===== config.mk =====
export PLATFORM = ihp-sg13g2
export DESIGN_NAME = useq_sequencer
export DESIGN_NICKNAME = d
export VERILOG_FILES = /design/src/rtl/useq_pkg.sv /design/src/rtl/useq_stack.sv /design/src/rtl/useq_sequencer.sv
export SDC_FILE = /design/constraint.sdc
export NUM_CORES = 1
export LEC_CHECK = 0
export BUFFER_PORTS_ARGS = -buffer_cell sg13g2_buf_2
export CAP_MARGIN = 20
export CORE_ASPECT_RATIO = 1.25
export CORE_MARGIN = 20
export CORE_UTILIZATION = 55
export DETAILED_ROUTE_END_ITERATION = 7
export PLACE_DENSITY = 0.78
export SLEW_MARGIN = 15
export SYNTH_ARGS = -nofsm -noshare
export SYNTH_HDL_FRONTEND = slang
export SYNTH_SLANG_ARGS = --single-unit
export TNS_END_PERCENT = 50

===== constraint.sdc =====
create_clock -name clk -period 1.8 [get_ports clk]
set_input_delay 0.36 -clock clk [delete_from_list [all_inputs] [get_ports clk]]
set_output_delay 0.36 -clock clk [all_outputs]
set_load 0.05 [all_outputs]

===== src/rtl/useq_pkg.sv =====
// Shared definitions for the microprogram sequencer: sequencer op encodings,
// the slice NOP opcode, microword field widths and the pipeline-word layout.
package useq_pkg;

  localparam int I_W   = 9;
  localparam int A_W   = 4;
  localparam int B_W   = 4;
  localparam int SEQ_W = 3;

  // Slice opcode that writes no register, leaves Q alone and passes F to Y.
  localparam logic [I_W-1:0] NOP_I = 9'h044;

  typedef enum logic [SEQ_W-1:0] {
    SEQ_CONT = 3'd0,
    SEQ_JMP  = 3'd1,
    SEQ_CJMP = 3'd2,
    SEQ_CJSR = 3'd3,
    SEQ_CRET = 3'd4,
    SEQ_LDCT = 3'd5,
    SEQ_RPCT = 3'd6,
    SEQ_JMAP = 3'd7
  } seq_op_e;

  // Fixed-width part of the pipeline word. The branch/count literal is
  // ADDR_W wide and so is held alongside this struct in the top level.
  typedef struct packed {
    logic [I_W-1:0] i;
    logic [A_W-1:0] a;
    logic [B_W-1:0] b;
    seq_op_e        seq;
    logic           pol;
  } pipe_ctl_t;

  localparam pipe_ctl_t NOP_CTL = '{i: NOP_I, a: '0, b: '0, seq: SEQ_CONT, pol: 1'b0};

endpackage


===== src/rtl/useq_stack.sv =====
// Subroutine return-address LIFO. Push while full and pop while empty are
// ignored and reported as single-cycle ovf/unf pulses for the caller.
module useq_stack
  import useq_pkg::*;
#(
  parameter int DEPTH = 4,
  parameter int W     = 8
) (
  input  logic         clk,
  input  logic         reset,
  input  logic         push,
  input  logic         pop,
  input  logic [W-1:0] din,
  output logic [W-1:0] top,
  output logic         full,
  output logic         empty,
  output logic         ovf,
  output logic         unf
);

  localparam int PW = $clog2(DEPTH);
  localparam logic [PW:0] FULL_SP = (PW+1)'(DEPTH);

  logic [PW:0]               sp_q, sp_d;
  logic [DEPTH-1:0][W-1:0]   mem_q, mem_d;
  logic [PW-1:0]             top_idx;

  // Wraps correctly when sp==DEPTH: low bits are 0, minus one is DEPTH-1.
  assign top_idx = sp_q[PW-1:0] - 1'b1;
  assign top     = mem_q[top_idx];
  assign full    = (sp_q == FULL_SP);
  assign empty   = (sp_q == '0);

  // Next stack pointer and contents; illegal operations leave state alone.
  always_comb begin
    sp_d  = sp_q;
    mem_d = mem_q;
    ovf   = push & full;
    unf   = pop & empty;
    if (push && !full) begin
      mem_d[sp_q[PW-1:0]] = din;
      sp_d                = sp_q + 1'b1;
    end else if (pop && !empty) begin
      sp_d = sp_q - 1'b1;
    end
  end

  // Stack state register; reset discards all entries.
  always_ff @(posedge clk) begin
    if (reset) begin
      sp_q  <= '0;
      mem_q <= '0;
    end else begin
      sp_q  <= sp_d;
      mem_q <= mem_d;
    end
  end

endmodule


===== src/rtl/useq_sequencer.sv =====
// Microprogram sequencer and pipeline register feeding the Am2901 slice
// controller. Optional macro USEQ_MAP_EN adds the map_addr port and makes
// op JMAP jump to it; without the macro JMAP behaves as CONT.
module useq_sequencer
  import useq_pkg::*;
#(
  parameter int ADDR_W      = 8,
  parameter int STACK_DEPTH = 4
) (
  input  logic              clk,
  input  logic              reset,
  input  logic              hold,
  input  logic              cond,
  input  logic [I_W-1:0]    rom_i,
  input  logic [A_W-1:0]    rom_a,
  input  logic [B_W-1:0]    rom_b,
  input  logic [SEQ_W-1:0]  rom_seq,
  input  logic              rom_pol,
  input  logic [ADDR_W-1:0] rom_br,
`ifdef USEQ_MAP_EN
  input  logic [ADDR_W-1:0] map_addr,
`endif
  output logic [ADDR_W-1:0] addr,
  output logic [I_W-1:0]    i,
  output logic [A_W-1:0]    a,
  output logic [B_W-1:0]    b,
  output logic              stk_full,
  output logic              stk_err
);

  pipe_ctl_t           pipe_q, pipe_d;
  logic [ADDR_W-1:0]   br_q, br_d;
  logic [ADDR_W-1:0]   upc_q, upc_d;
  logic [ADDR_W-1:0]   cnt_q, cnt_d;
  logic                err_q, err_d;
  logic                pass, push, pop;
  logic [ADDR_W-1:0]   stk_top;
  logic                stk_empty, stk_ovf, stk_unf;

  useq_stack #(.DEPTH(STACK_DEPTH), .W(ADDR_W)) u_stack (
    .clk   (clk),
    .reset (reset),
    .push  (push),
    .pop   (pop),
    .din   (upc_q),
    .top   (stk_top),
    .full  (stk_full),
    .empty (stk_empty),
    .ovf   (stk_ovf),
    .unf   (stk_unf)
  );

  // Next-address mux and op side effects, decided by the word in pipe.
  always_comb begin
    pass  = cond ^ pipe_q.pol;
    addr  = upc_q;
    push  = 1'b0;
    pop   = 1'b0;
    cnt_d = cnt_q;
    case (pipe_q.seq)
      SEQ_JMP:  addr = br_q;
      SEQ_CJMP: if (pass) addr = br_q;
      SEQ_CJSR: if (pass) begin
                  addr = br_q;
                  push = 1'b1;
                end
      SEQ_CRET: if (pass) begin
                  pop = 1'b1;
                  if (!stk_empty) addr = stk_top;
                end
      SEQ_LDCT: cnt_d = br_q;
      SEQ_RPCT: if (cnt_q != '0) begin
                  addr  = br_q;
                  cnt_d = cnt_q - 1'b1;
                end
`ifdef USEQ_MAP_EN
      SEQ_JMAP: addr = map_addr;
`endif
      default:  ;
    endcase
    // A stall still presents the address but must not disturb any state.
    if (hold) begin
      push  = 1'b0;
      pop   = 1'b0;
      cnt_d = cnt_q;
    end
  end

  // Pipeline capture, uPC increment and sticky stack error.
  always_comb begin
    pipe_d = pipe_q;
    br_d   = br_q;
    upc_d  = upc_q;
    err_d  = err_q;
    if (!hold) begin
      pipe_d = '{i: rom_i, a: rom_a, b: rom_b, seq: seq_op_e'(rom_seq), pol: rom_pol};
      br_d   = rom_br;
      upc_d  = addr + 1'b1;
      err_d  = err_q | stk_ovf | stk_unf;
    end
  end

  // Slice fields follow pipe, forced to NOP while stalled.
  always_comb begin
    i = hold ? NOP_I : pipe_q.i;
    a = hold ? '0    : pipe_q.a;
    b = hold ? '0    : pipe_q.b;
  end

  assign stk_err = err_q;

  // Sequencer state registers with synchronous reset to a NOP/CONT word.
  always_ff @(posedge clk) begin
    if (reset) begin
      pipe_q <= NOP_CTL;
      br_q   <= '0;
      upc_q  <= '0;
      cnt_q  <= '0;
      err_q  <= 1'b0;
    end else begin
      pipe_q <= pipe_d;
      br_q   <= br_d;
      upc_q  <= upc_d;
      cnt_q  <= cnt_d;
      err_q  <= err_d;
    end
  end

endmodule


Yosys cells after proc, flatten, opt, wreduce, memory -nomap -nowiden
Cells that the tools add are included.

cells by class
  magnitude comparators = 3
  add/sub/neg operators = 5
  reductions and logical operators = 11
  multiplexer cells = 22
  equal/unequal tests = 8
  bitwise gates (word level) = 6

operators with widths
  kind                                                                          number
  8-bit two-way mux                                                             7
  32-bit bitwise mux                                                            1
  8-bit case mux with 4 select lines                                            1
  8-bit binary-select mux with 2-bit select                                     1
  8-bit demux with 2-bit select                                                 1
  8-bit case mux with 2 select lines                                            1
  3-bit == test, second input constant                                          4
  9-bit two-way mux                                                             1
  8-bit by 1-bit adder with 8-bit output, second input constant                 1
  4-bit two-way mux                                                             2
  8-bit nonzero test                                                            1
  8-bit by 1-bit subtractor with 8-bit output, second input constant            1
  3-bit by 2-bit == test with 1-bit output, second input constant               2
  2-bit by 3-bit less-than comparator with 1-bit output, second input constant  2
  3-bit two-way mux                                                             2
  1-bit two-way mux                                                             5
  2-bit nonzero test                                                            2
  3-bit by 1-bit adder with 3-bit output, second input constant                 1
  3-bit by 1-bit == test with 1-bit output, second input constant               1
  1-bit logical AND                                                             3
  3-bit logical NOT                                                             1
  3-bit AND reduction                                                           1
  3-bit by 1-bit subtractor with 3-bit output, second input constant            1
  1-bit AND                                                                     2
  8 further kinds                                                               10

storage, ports and cells
  output and inout bits = 27
  logic and storage cells = 69
  register bits after elaboration = 81

Depth between registers and ports, before layout
Gate-level depths: netlist of run 1.

  word-level depth = 7
  depth in mapped cells = 12
  gate-level depth less buffers = 8

Modules after synthesis
A second synthesis of run 1 with hierarchy kept.

second synthesis, totals
  cells, all modules = 493
  area, all modules = 8,253.2 sq um

by module, submodules not included
  module          sequential area each (sq um)  cells each  instances  area an instance (sq um)
  useq_sequencer  2,253.5                       327         1          4,842.1
  useq_stack      1,714.6                       166         1          3,411.1

Worst setup path after synthesis of run 1
No wires, ideal clock.

  path type = register -> register
  start = reg cnt_q[0]
  end = reg upc_q[7]
  clock period less this slack = 1.804 ns
  cell stages (with the launch flop) = 10
  path slack = -0.004 ns
  library setup time = 0.125 ns
  arrival = 1.679 ns
  path buffers = 2
  cells stage by stage = dfrbpq_1 or3_1 buf_4 nor4_2 a221oi_1 buf_4 o21ai_1 nand4_1 mux2_1 o21ai_1

on the way
  word-level cells in the longest chain between the ends = 4

RTL lines
  item                                    RTL line               text
  start, declared                         useq_sequencer.sv:34   logic [ADDR_W-1:0] cnt_q, cnt_d;
  start signal, assigned                  useq_sequencer.sv:124  cnt_q <= cnt_d;
  8-bit nonzero test                      useq_sequencer.sv:72   SEQ_RPCT: if (cnt_q != '0) begin
  8-bit two-way mux                       useq_sequencer.sv:72
  8-bit case mux with 4 select lines      useq_sequencer.sv:60   case (pipe_q.seq)
  net addr[5]                             useq_sequencer.sv:23   output logic [ADDR_W-1:0] addr,
  8-bit by 1-bit adder with 8-bit output  useq_sequencer.sv:98   upc_d = addr + 1'b1;
  end signal, assigned                    useq_sequencer.sv:123  upc_q <= upc_d;
  end, declared                           useq_sequencer.sv:33   logic [ADDR_W-1:0] upc_q, upc_d;

The timed path passes the listed nets, and every way through them passes these cells.
A chain may end at the register's enable or synchronous reset.

Worst setup path after layout of run 1
  start = reg pipe_q[0] in the netlist's numbering
  end = out addr[5]

on the way
  word-level cells in the longest chain between the ends = 3
  elaborated cells on any way between the ends = 4
  those cells by class = mux: 3; bitwise: 1

RTL lines
  item                                    RTL line                                                          text
  start, declared                         useq_sequencer.sv:31                                              pipe_ctl_t pipe_q, pipe_d;
  start signal, assigned                  useq_sequencer.sv:121                                             pipe_q <= pipe_d;
  1-bit XOR (*)                           useq_sequencer.sv:55                                              pass = cond ^ pipe_q.pol;
  8-bit two-way mux (on tied branches)    useq_sequencer.sv:62, useq_sequencer.sv:63, useq_sequencer.sv:67
  8-bit case mux with 4 select lines (*)  useq_sequencer.sv:60
  end, declared                           useq_sequencer.sv:23

Every way passes the cells marked *; elsewhere a longest branch is shown, timed or not.

==> results of run 1 <==
-- worst paths after layout --
kind | end | slack [ps] | depth (start not counted)
hold reg to reg | u_stack.mem_q[13] | 300 | 2
setup reg to reg | upc_q[7] | -20 | 11
hold / removal | pipe_q[4] | 200 | 3
setup / recovery | addr[5] | -130 | 8
-- flip-flops by register name (all words and copies together) (netlist names) --
name and count:
u_stack.mem_q 32, stk_err 1, br_q 8, pipe_q 21, cnt_q 8, upc_q 8
u_stack.sp_q 3
-- layer usage --
| layer | track usage [%] | vias to the layer above | share of wire, % |
|---|---|---|---|
| Metal5 | 0 | - | 0.24 |
| Metal4 | 0.0889 | 4 | 4.3 |
| Metal3 | 12.0 | 122 | 39 |
| Metal2 | 24.9 | 1766 | 57 |
| Metal1 | - | 2049 | - |
-- per-stage QoR --
step	utilization, %	setup WS (ps)	std cells
floorplan	-	-4.37	572
global placement	66.2	44.7	649
detailed placement	66.2	-31.3	649
CTS	71.3	-95.5	695
global route	71.7	-238	699
finish	71.7	-134	699
-- area by class of cell --
type | count | area (µm²) | area share (%)
Sequential cell | 81 | 3980 | 40.3
Multi-Input combinational cell | 363 | 3570 | 36.3
Timing Repair Buffer | 134 | 1200 | 12.2
Tie cell | 81 | 588 | 5.96
Clock buffer | 17 | 392 | 3.98
Clock inverter | 15 | 81.6 | 0.828
Inverter | 8 | 43.5 | 0.442
-- cells by family (layout without fill, tap and decap cells) --
family,Yosys count,after routing,share of synthesized area (%)
compound gates,113,113,13.8
xor+xnor,6,6,1.10
buf+inv,47,174,5.02
flops,81,81,50.1
mux,16,16,5.68
other cells,1,81,0.0917
simple gates,228,228,24.2
-- tightest hold or removal path, cell delays in order --
cell	delay [ps]
buf_2	60
nand2b_1	30
a21oi_1	50
-- cell usage after synthesis, drive strengths merged, types with 5 or more instances --
cell / number
nor3: 5
buf: 39
and2: 6
mux4: 8
inv: 8
mux2: 8
dfrbpq: 81
nor2b: 24
nand2: 114
nand3: 6
a21oi: 68
nor2: 19
a22oi: 17
o21ai: 20
nand2b: 36
or2: 5
-- power by group through the flow --
stage               clock network [µW]  registers (µW)  logic (µW)
detailed placement                   0            2530         253
finish                            1190            2500         282
floorplan                            0            2520         184
global placement                     0            2530         248
global route                      1290            2500         307
CTS                               1220            2500         272
-- repair_timing --
item                                    CTS  global route
setup buffers                            14             4
gates cloned                              0             0
endpoints found under the setup margin   10            13
gates resized for setup                  24             6
pin swaps                                15             8
==> out/qor.yml, run 1 <==
floorplanning:
  rows: 34
  coreArea_um2: 13800
  die_y_um: 174
  start_util_pct: 57.6
  n_tap_cell: 0
  io_pins: 60
  die_w_um: 147
  fp.dieArea_um2: 25700
finish:
  drive_gt1_share_pct: 15.3
  nFillCells: 657
  final_cell_mix: "nand2_1 (109), tiehi (81), dfrbpq_1 (76), a21oi_1 (67), buf_1 (63)"
  final_area_um2: 9860
  antenna_cells: 0
  nNetsFinal: 719
  layout_commonest_cell: "nand2_1"
  syn_to_final_growth_pct: 24.5
worst_setup_path:
  regToRegStartpoint: "cnt_q[7]"
  path_class: "reg2out"
  cp_num_buf_inv: 3
  crit_chain: "xor2_1 -> nand3_1 -> buf_2 -> nor3_2 -> buf_1 -> a22oi_1 -> o21ai_1 -> buf_4"
  endpoint_kind: "primary output"
  critPathSlowestCell: "dfrbpq_2"
  cp-start-kind: "flop"
  crit_required_ps: 1440
  cp_max_fo: 6
  max_stage_delay_ps: 210
  crit_start: "pipe_q[0]"
  arrival_ps: 1570
  cp_top_family: "buffers and inverters"
logic_synthesis:
  synthFlopType: "dfrbpq_1"
  synth.distinct_cells: 31
  avgSynthCellArea_um2: 16.1
  synth_cells: 492
  synth_area_leaders: "dfrbpq_1 (50%), nand2_1 (10%), a21oi_1 (7.8%), nand2b_1 (4.1%), mux4_1 (3.8%)"
  synth_warnings: 1
  synth_top_area_cell: "dfrbpq_1"
  netlist_area_um2: 7920
  ys_seq_area_share_pct: 50.1
  synth_top_area_share_pct: 50.1
  ys_seq_elements: 81
cts:
  clk_pin_slew_ps: 40
  cts_max_level: 4
  cts_sinks: 81
  holdBufCountCts: 0
  cts_tree: "built"
  numCtsBuffers: 17
  cts_root_buf: "buf_4"
  cts_buffer_depth: 2
  clk_latency_ps: 340
timing:
  max_slew_margin_pct: 86.2
  tns_ps: -747
  fmax_mhz: 517
  fin_worst_skew_ps: 4.76
  drv_fanout: 1
  whs_ps: 201
  tightest_slew_ps: 347
  setup_violations: 10
  slew_violations: 0
  rsz0062_at_grt: "true"
  fin_ws_ps: -134
  fin_crit_sh_pct: 107
  finalCriticalPeriod_ps: 1930
  hold_violations: 0
worst_hold_path:
  hp-class: "in2reg"
  min-delay-start: "rom_b[0]"
route:
  drt_iter0_markers: 257
  viasPerCell: 5.64
  post_drt_wl_per_cell_um: 23.4
  dr_wl_metal3_um: 6350
  wl_metal4_um: 704
  drt_wl_total_um: 16400
  ant_nets: 0
  vias: 3941
  drt-pass1-iter-count: 5
  drc: 0
  wl_metal2_um: 9290
power_and_ir_drop:
  power.share.sequential_pct: 62.9
  clkPwrFrac_pct: 30.0
  switching_share_pct: 17.2
  power.ir.vdd_worst_uv: 4430
  p_total_uw: 3980
  powerDensity_nw_per_um2: 403
  combPwrFrac_pct: 7.1
  total_leakage_power_uw: 0.295
  power.switching_uw: 684
  power.internal_uw: 3290
placement:
  hpwl_um: 12400
  numPortBuffers: 59
  place_congestion: 0.500
  placed_area_um2: 9110
outcome:
  violations: "max-fanout violations, negative setup slack"
  status: "complete, but fails checks"
grt:
  grt_max_degree: 17
  overflow: 0
  grt_pass1_wl_um: 25700
  grt_pass1_vias: 3919
  antenna_found_initial: 0
  grt_usage_pct: 8.87
flow_run:
  maxCapViolCount: 0
(Power assumes the default switching activity.)
==> run 2, diff against run 1 <==
ABC_AREA = 1   (was default)
==> out/qor.yml, run 2 <==
finish:
  reg_top3: "u_stack.mem_q: 32 flops, pipe_q: 21 flops"
  final_cell_mix: "inv_1 (96), a21oi_1 (91), buf_1 (84), o21ai_1 (83), tiehi (81)"
  nFillCells: 616
  final_area_um2: 10200
  drive_gt1_share_pct: 19.1
  antenna_cells: 0
  nNetsFinal: 794
  largest_reg_flops: 32
  syn_to_final_growth_pct: 28.5
  layout_commonest_cell: "inv_1"
  largest-register: "u_stack.mem_q"
  final_util_pct: 73.9
route:
  drt_iter0_markers: 214
  drt-pass1-iter-count: 4
  wl_metal4_um: 1360
  drc: 0
  drt_wl_total_um: 16900
  post_drt_wl_per_cell_um: 21.8
  wl_metal2_um: 9320
  ant_nets: 0
  dr_wl_metal3_um: 6200
  vias: 4321
  viasPerCell: 5.58
floorplanning:
  n_tap_cell: 0
  die_y_um: 174
  coreArea_um2: 13800
  io_pins: 60
  rows: 34
  start_util_pct: 57.5
  fp.dieArea_um2: 25600
  die_w_um: 147
cts:
  cts_buffer_depth: 2
  cts_root_buf: "buf_4"
  cts_tree: "built"
  holdBufCountCts: 0
  clk_latency_ps: 340
  cts_sinks: 81
  cts_max_level: 4
  numCtsBuffers: 17
  clk_pin_slew_ps: 40
timing:
  drv_fanout: 1
  fin_ws_ps: -288
  setup_violations: 13
  finalCriticalPeriod_ps: 2090
  hold_violations: 0
  fmax_mhz: 479
  tightest_slew_ps: 240
  slew_violations: 0
  max_slew_margin_pct: 90.4
  fin_worst_skew_ps: 5.08
  rsz0062_at_grt: "true"
  fin_crit_sh_pct: 116
logic_synthesis:
  synth_compound_area_share_pct: 23.1
  synth_top_area_cell: "dfrbpq_1"
  muxShareOfSynthArea_pct: 0.229
  synth_comb_area_leader: "compound AO/OA/AOI/OAI gates"
  synth_xor_area_share_pct: 2.02
  synth_common_cells: "a21oi_1 (92), inv_1 (84), o21ai_1 (83)"
  netlist_area_um2: 7910
  ys_seq_area_share_pct: 50.2
  synth-simple-area-share_pct: 13.3
  synth_cells: 537
  synthFlopType: "dfrbpq_1"
  ys_seq_elements: 81
  synth_warnings: 1
  synth_area_leaders: "dfrbpq_1 (50%), a21oi_1 (11%), o21ai_1 (9.5%), inv_1 (5.8%), nand2_1 (2.9%)"
  synth_top_area_share_pct: 50.2
  avgSynthCellArea_um2: 14.7
  synth.distinct_cells: 32
  synth.most_common_cell: "a21oi_1"
grt:
  grt_util_metal2_pct: 25.0
  antenna_found_initial: 0
  use_metal3_pct: 11.8
  grt_pass1_vias: 4071
  grt_max_degree: 17
  overflow: 0
  grt_pass1_wl_um: 26100
  grt_usage_pct: 9.02
  metal4_usage_pct: 0.907
  grt.busiest_layer: "Metal2"
worst_setup_path:
  critPathSlowestCell: "dfrbpq_2"
  endpoint_kind: "flop"
  crit_start: "cnt_q[0]"
  max_stage_delay_ps: 190
  cp_max_fo: 2
  crit_chain: "nor2_2 -> nand3_1 -> buf_2 -> nor2_2 -> buf_1 -> buf_1 -> buf_1 -> buf_1 -> buf_1 -> buf_1 -> buf_1 -> buf_1 -> buf_1 -> buf_1 -> buf_1 -> buf_1 -> buf_1 -> buf_1 -> buf_2 -> nor2_2 -> o21ai_1 -> a21oi_1"
  critPathMostFrequentCell: "buf_1"
  arrival_ps: 2300
  regToRegStartpoint: "cnt_q[0]"
  cp-start-kind: "flop"
  path_class: "reg2reg"
  crit_required_ps: 2010
power_and_ir_drop:
  powerDensity_nw_per_um2: 414
  total_leakage_power_uw: 0.288
  power.ir.vdd_worst_uv: 4700
flow_run:
  maxCapViolCount: 0
outcome:
  violations: "max-fanout violations, negative setup slack"
  status: "complete, but fails checks"
placement:
  numPortBuffers: 59
  hpwl_um: 12300
  placed_area_um2: 9160
  place_congestion: 0.531
worst_hold_path:
  min-delay-start: "rom_i[6]"
  hp-class: "in2reg"
==> run 2: cell types whose count changed in the layout (fill, tap and decap cells not counted), moves of 7 or more <==
cell	change
nand2b_1	-30
mux4_1	-8
nor2_2	+10
inv_1	+73
nor2b_1	-21
nor2_1	+8
nand2_1	-82
nand3_1	+11
nand2_2	+7
mux2_1	-7
a21oi_1	+24
buf_1	+21
o21ai_1	+63
==> run 2: stage by stage <==
step                      hold slack (ps)  TNS [ps]  setup slack, ps  instances  power [µW]
after floorplan                       266      -240             -113        617        2820
after global placement                274         0             17.4        700        2920
after detailed placement              279     -1.31            -1.22        700        2930
after CTS                             191     -1210             -173        764        4180
after global routing                  176     -4140             -431        774        4360
final                                 203     -2380             -288        774        4210
==> run 2: final timing paths <==
kind | slack [ps] | end | cells after the start
hold / removal | 200 | pipe_q[18] | 3
setup reg to reg | -290 | cnt_q[5] | 22
hold reg to reg | 290 | u_stack.mem_q[28] | 2
setup / recovery | -290 | cnt_q[5] | 22
==> run 2: area by class of cell <==
| cell class | count | area [µm²] | share of cell area, % |
|---|---|---|---|
| Sequential cell | 81 | 3980 | 39.1 |
| Clock buffer | 17 | 392 | 3.85 |
| Multi-Input combinational cell | 327 | 3120 | 30.7 |
| Inverter | 87 | 488 | 4.80 |
| Clock inverter | 15 | 81.6 | 0.803 |
| Tie cell | 81 | 588 | 5.78 |
| Timing Repair Buffer | 166 | 1520 | 15.0 |
==> run 2: metal layers <==
| metal | share of wire, % | up-vias |
|---|---|---|
| Metal5 | 0.036 | - |
| Metal2 | 55 | 1883 |
| Metal4 | 8.0 | 2 |
| Metal1 | - | 2213 |
| Metal3 | 37 | 223 |
==> run 2: worst max-delay path, delay by kind of cell, from the launching register on <==
kind / cells / cell delay (ps)
AND/OR/NAND/NOR: 4 / 310
flip-flops: 1 / 190
AO/OA/AOI/OAI: 2 / 210
buffers and inverters: 16 / 1220
==> run 2: repair_timing <==
action	in CTS	in global routing
gates cloned	0	0
resized for setup	30	18
setup buffers	32	23
endpoints found under the setup margin	9	14
pin swaps	9	15
==> run 2: cell families (layout without fill, tap and decap cells) <==
logic type | after synthesis | in the layout
other | 1 | 81
AO/OA/AOI/OAI | 195 | 195
flip-flops | 81 | 81
buffers and inverters | 128 | 285
XOR/XNOR | 11 | 11
AND/OR/NAND/NOR | 120 | 120
multiplexers | 1 | 1
==> run 2: report_power, final <==
part           internal [µW]  switching, µW
clock network            696            500
logic                    189            285
registers               2510           36.8
total                   3390            822
==> run 3, diff against run 2 <==
TNS_END_PERCENT = default   (was 50)
==> out/qor.yml, run 3 (same netlist as run 2, synthesis figures left out) <==
outcome:
  status: "complete, but fails checks"
  violations: "max-fanout violations, negative setup slack"
floorplanning:
  rows: 34
  fp.dieArea_um2: 25600
  n_tap_cell: 0
  io_pins: 60
  start_util_pct: 57.5
  die_w_um: 147
  die_y_um: 174
  coreArea_um2: 13800
route:
  drt_wl_total_um: 15400
  viasPerCell: 5.36
  drc: 0
  post_drt_wl_per_cell_um: 20.1
  drt-pass1-iter-count: 4
  ant_nets: 0
  drt_iter0_markers: 238
  vias: 4109
finish:
  largest-register: "u_stack.mem_q"
  drive_gt1_share_pct: 18.0
  largest_reg_flops: 32
  final_cell_mix: "inv_1 (95), a21oi_1 (92), o21ai_1 (83), buf_1 (83), tiehi (81)"
  stdcell_count: 766
  layout_commonest_cell: "inv_1"
  nNetsFinal: 786
  reg_top3: "u_stack.mem_q: 32 flops, pipe_q: 21 flops"
  antenna_cells: 0
  final_util_pct: 73.3
  syn_to_final_growth_pct: 27.4
grt:
  antenna_found_initial: 0
  grt_max_degree: 17
  grt_pass1_wl_um: 24500
  grt_pass1_vias: 3971
  overflow: 0
  grt_usage_pct: 8.35
cts:
  cts_buffer_depth: 2
  holdBufCountCts: 0
  clk_latency_ps: 340
  numCtsBuffers: 17
  cts_max_level: 4
  cts_root_buf: "buf_4"
  cts_tree: "built"
  cts_sinks: 81
  clk_pin_slew_ps: 30
timing:
  max_slew_margin_pct: 90.4
  fmax_mhz: 518
  rsz0062_at_grt: "true"
  drv_fanout: 1
  finalCriticalPeriod_ps: 1930
  fin_ws_ps: -130
  hold_violations: 0
  slew_violations: 0
  fin_crit_sh_pct: 107
  tightest_slew_ps: 240
  setup_violations: 12
  fin_worst_skew_ps: 4.64
placement:
  numPortBuffers: 59
  place_ws_ps: 38.0
  hpwl_um: 11900
  dp_cells: 709
  place_congestion: 0.544
power_and_ir_drop:
  p_total_uw: 4170
  total_leakage_power_uw: 0.295
  power.ir.vdd_worst_uv: 5380
  powerDensity_nw_per_um2: 414
worst_setup_path:
  arrival_ps: 1570
  endpoint_kind: "primary output"
  cp.depth: 10
  r2r_cells: 19
  cp_top_family: "simple AND/OR/NAND/NOR gates"
  max_stage_delay_ps: 190
  crit_chain: "nor2_2 -> nand3_1 -> nor3_2 -> nand3_1 -> nand2_2 -> nand3_1 -> buf_4 -> a221oi_1 -> inv_1 -> buf_8"
  cp-start-kind: "flop"
  critPathMostFrequentCell: "nand3_1"
  critPathSlowestCell: "dfrbpq_2"
  cp_num_buf_inv: 3
  path_class: "reg2out"
  cp_max_fo: 4
  crit_required_ps: 1440
worst_hold_path:
  hp-class: "in2reg"
  whs_path_depth: 3
flow_run:
  maxCapViolCount: 0
## run 3: routing by layer
| layer | track usage (%) | vias up | wire [µm] |
|---|---|---|---|
| Metal3 | 11.6 | 137 | 5910 |
| Metal4 | 0 | 0 | 809 |
| Metal1 | - | 2194 | - |
| Metal2 | 23.1 | 1778 | 8680 |
| Metal5 | 0 | - | 0 |
## run 3: layout make-up
class,instances,area [µm²]
multi-input cells,327,3100
clock buffers,17,392
clock inverters,15,81.6
inverters,87,490
fillers,631,3680
flip-flops and latches,81,3980
repair buffers,158,1450
tie cells,81,588
## run 3: worst register-to-register path, stage delays in order (launching register included)
cell      delay [ps]
dfrbpq_2         190
nor2_2            70
nand3_1          130
buf_2            110
nor2_2            70
nand3_1          140
buf_1            100
buf_2             80
nand2_2           50
nand2_2           50
nand2_2           70
buf_2            100
buf_8             70
nand2_2           70
nor2_2            80
nand2_2           60
nor2b_2           80
buf_2            100
xnor2_1           90
a21oi_1           70
## run 3: power by group
part | total (µW) | switching (µW) | internal (µW)
registers | 2540 | 34.2 | 2500
logic | 447 | 270 | 177
clock network | 1180 | 487 | 695
## run 3: timing repair
action                     CTS  global route
pin swaps                    7            10
setup buffers               13            15
gates resized for setup     33            10
setup endpoints to repair    8            12
## run 3: metrics by stage
step | TNS [ps] | area, µm² | hold slack (ps)
floorplan | -235 | 8510 | 266
global placement | 0 | 9190 | 274
detailed placement | 0 | 9200 | 278
CTS | -571 | 9920 | 182
global route | -2680 | 10100 | 180
finish | -977 | 10100 | 192
## run 3: worst paths after layout
kind / slack, ps / end / startpoint
setup / recovery: -130 / addr[7] / cnt_q[1]
setup reg to reg: -90 / upc_q[5] / cnt_q[1]
hold reg to reg: 280 / u_stack.mem_q[19] / u_stack.mem_q[19]
hold / removal: 190 / pipe_q[14] / rom_i[2]
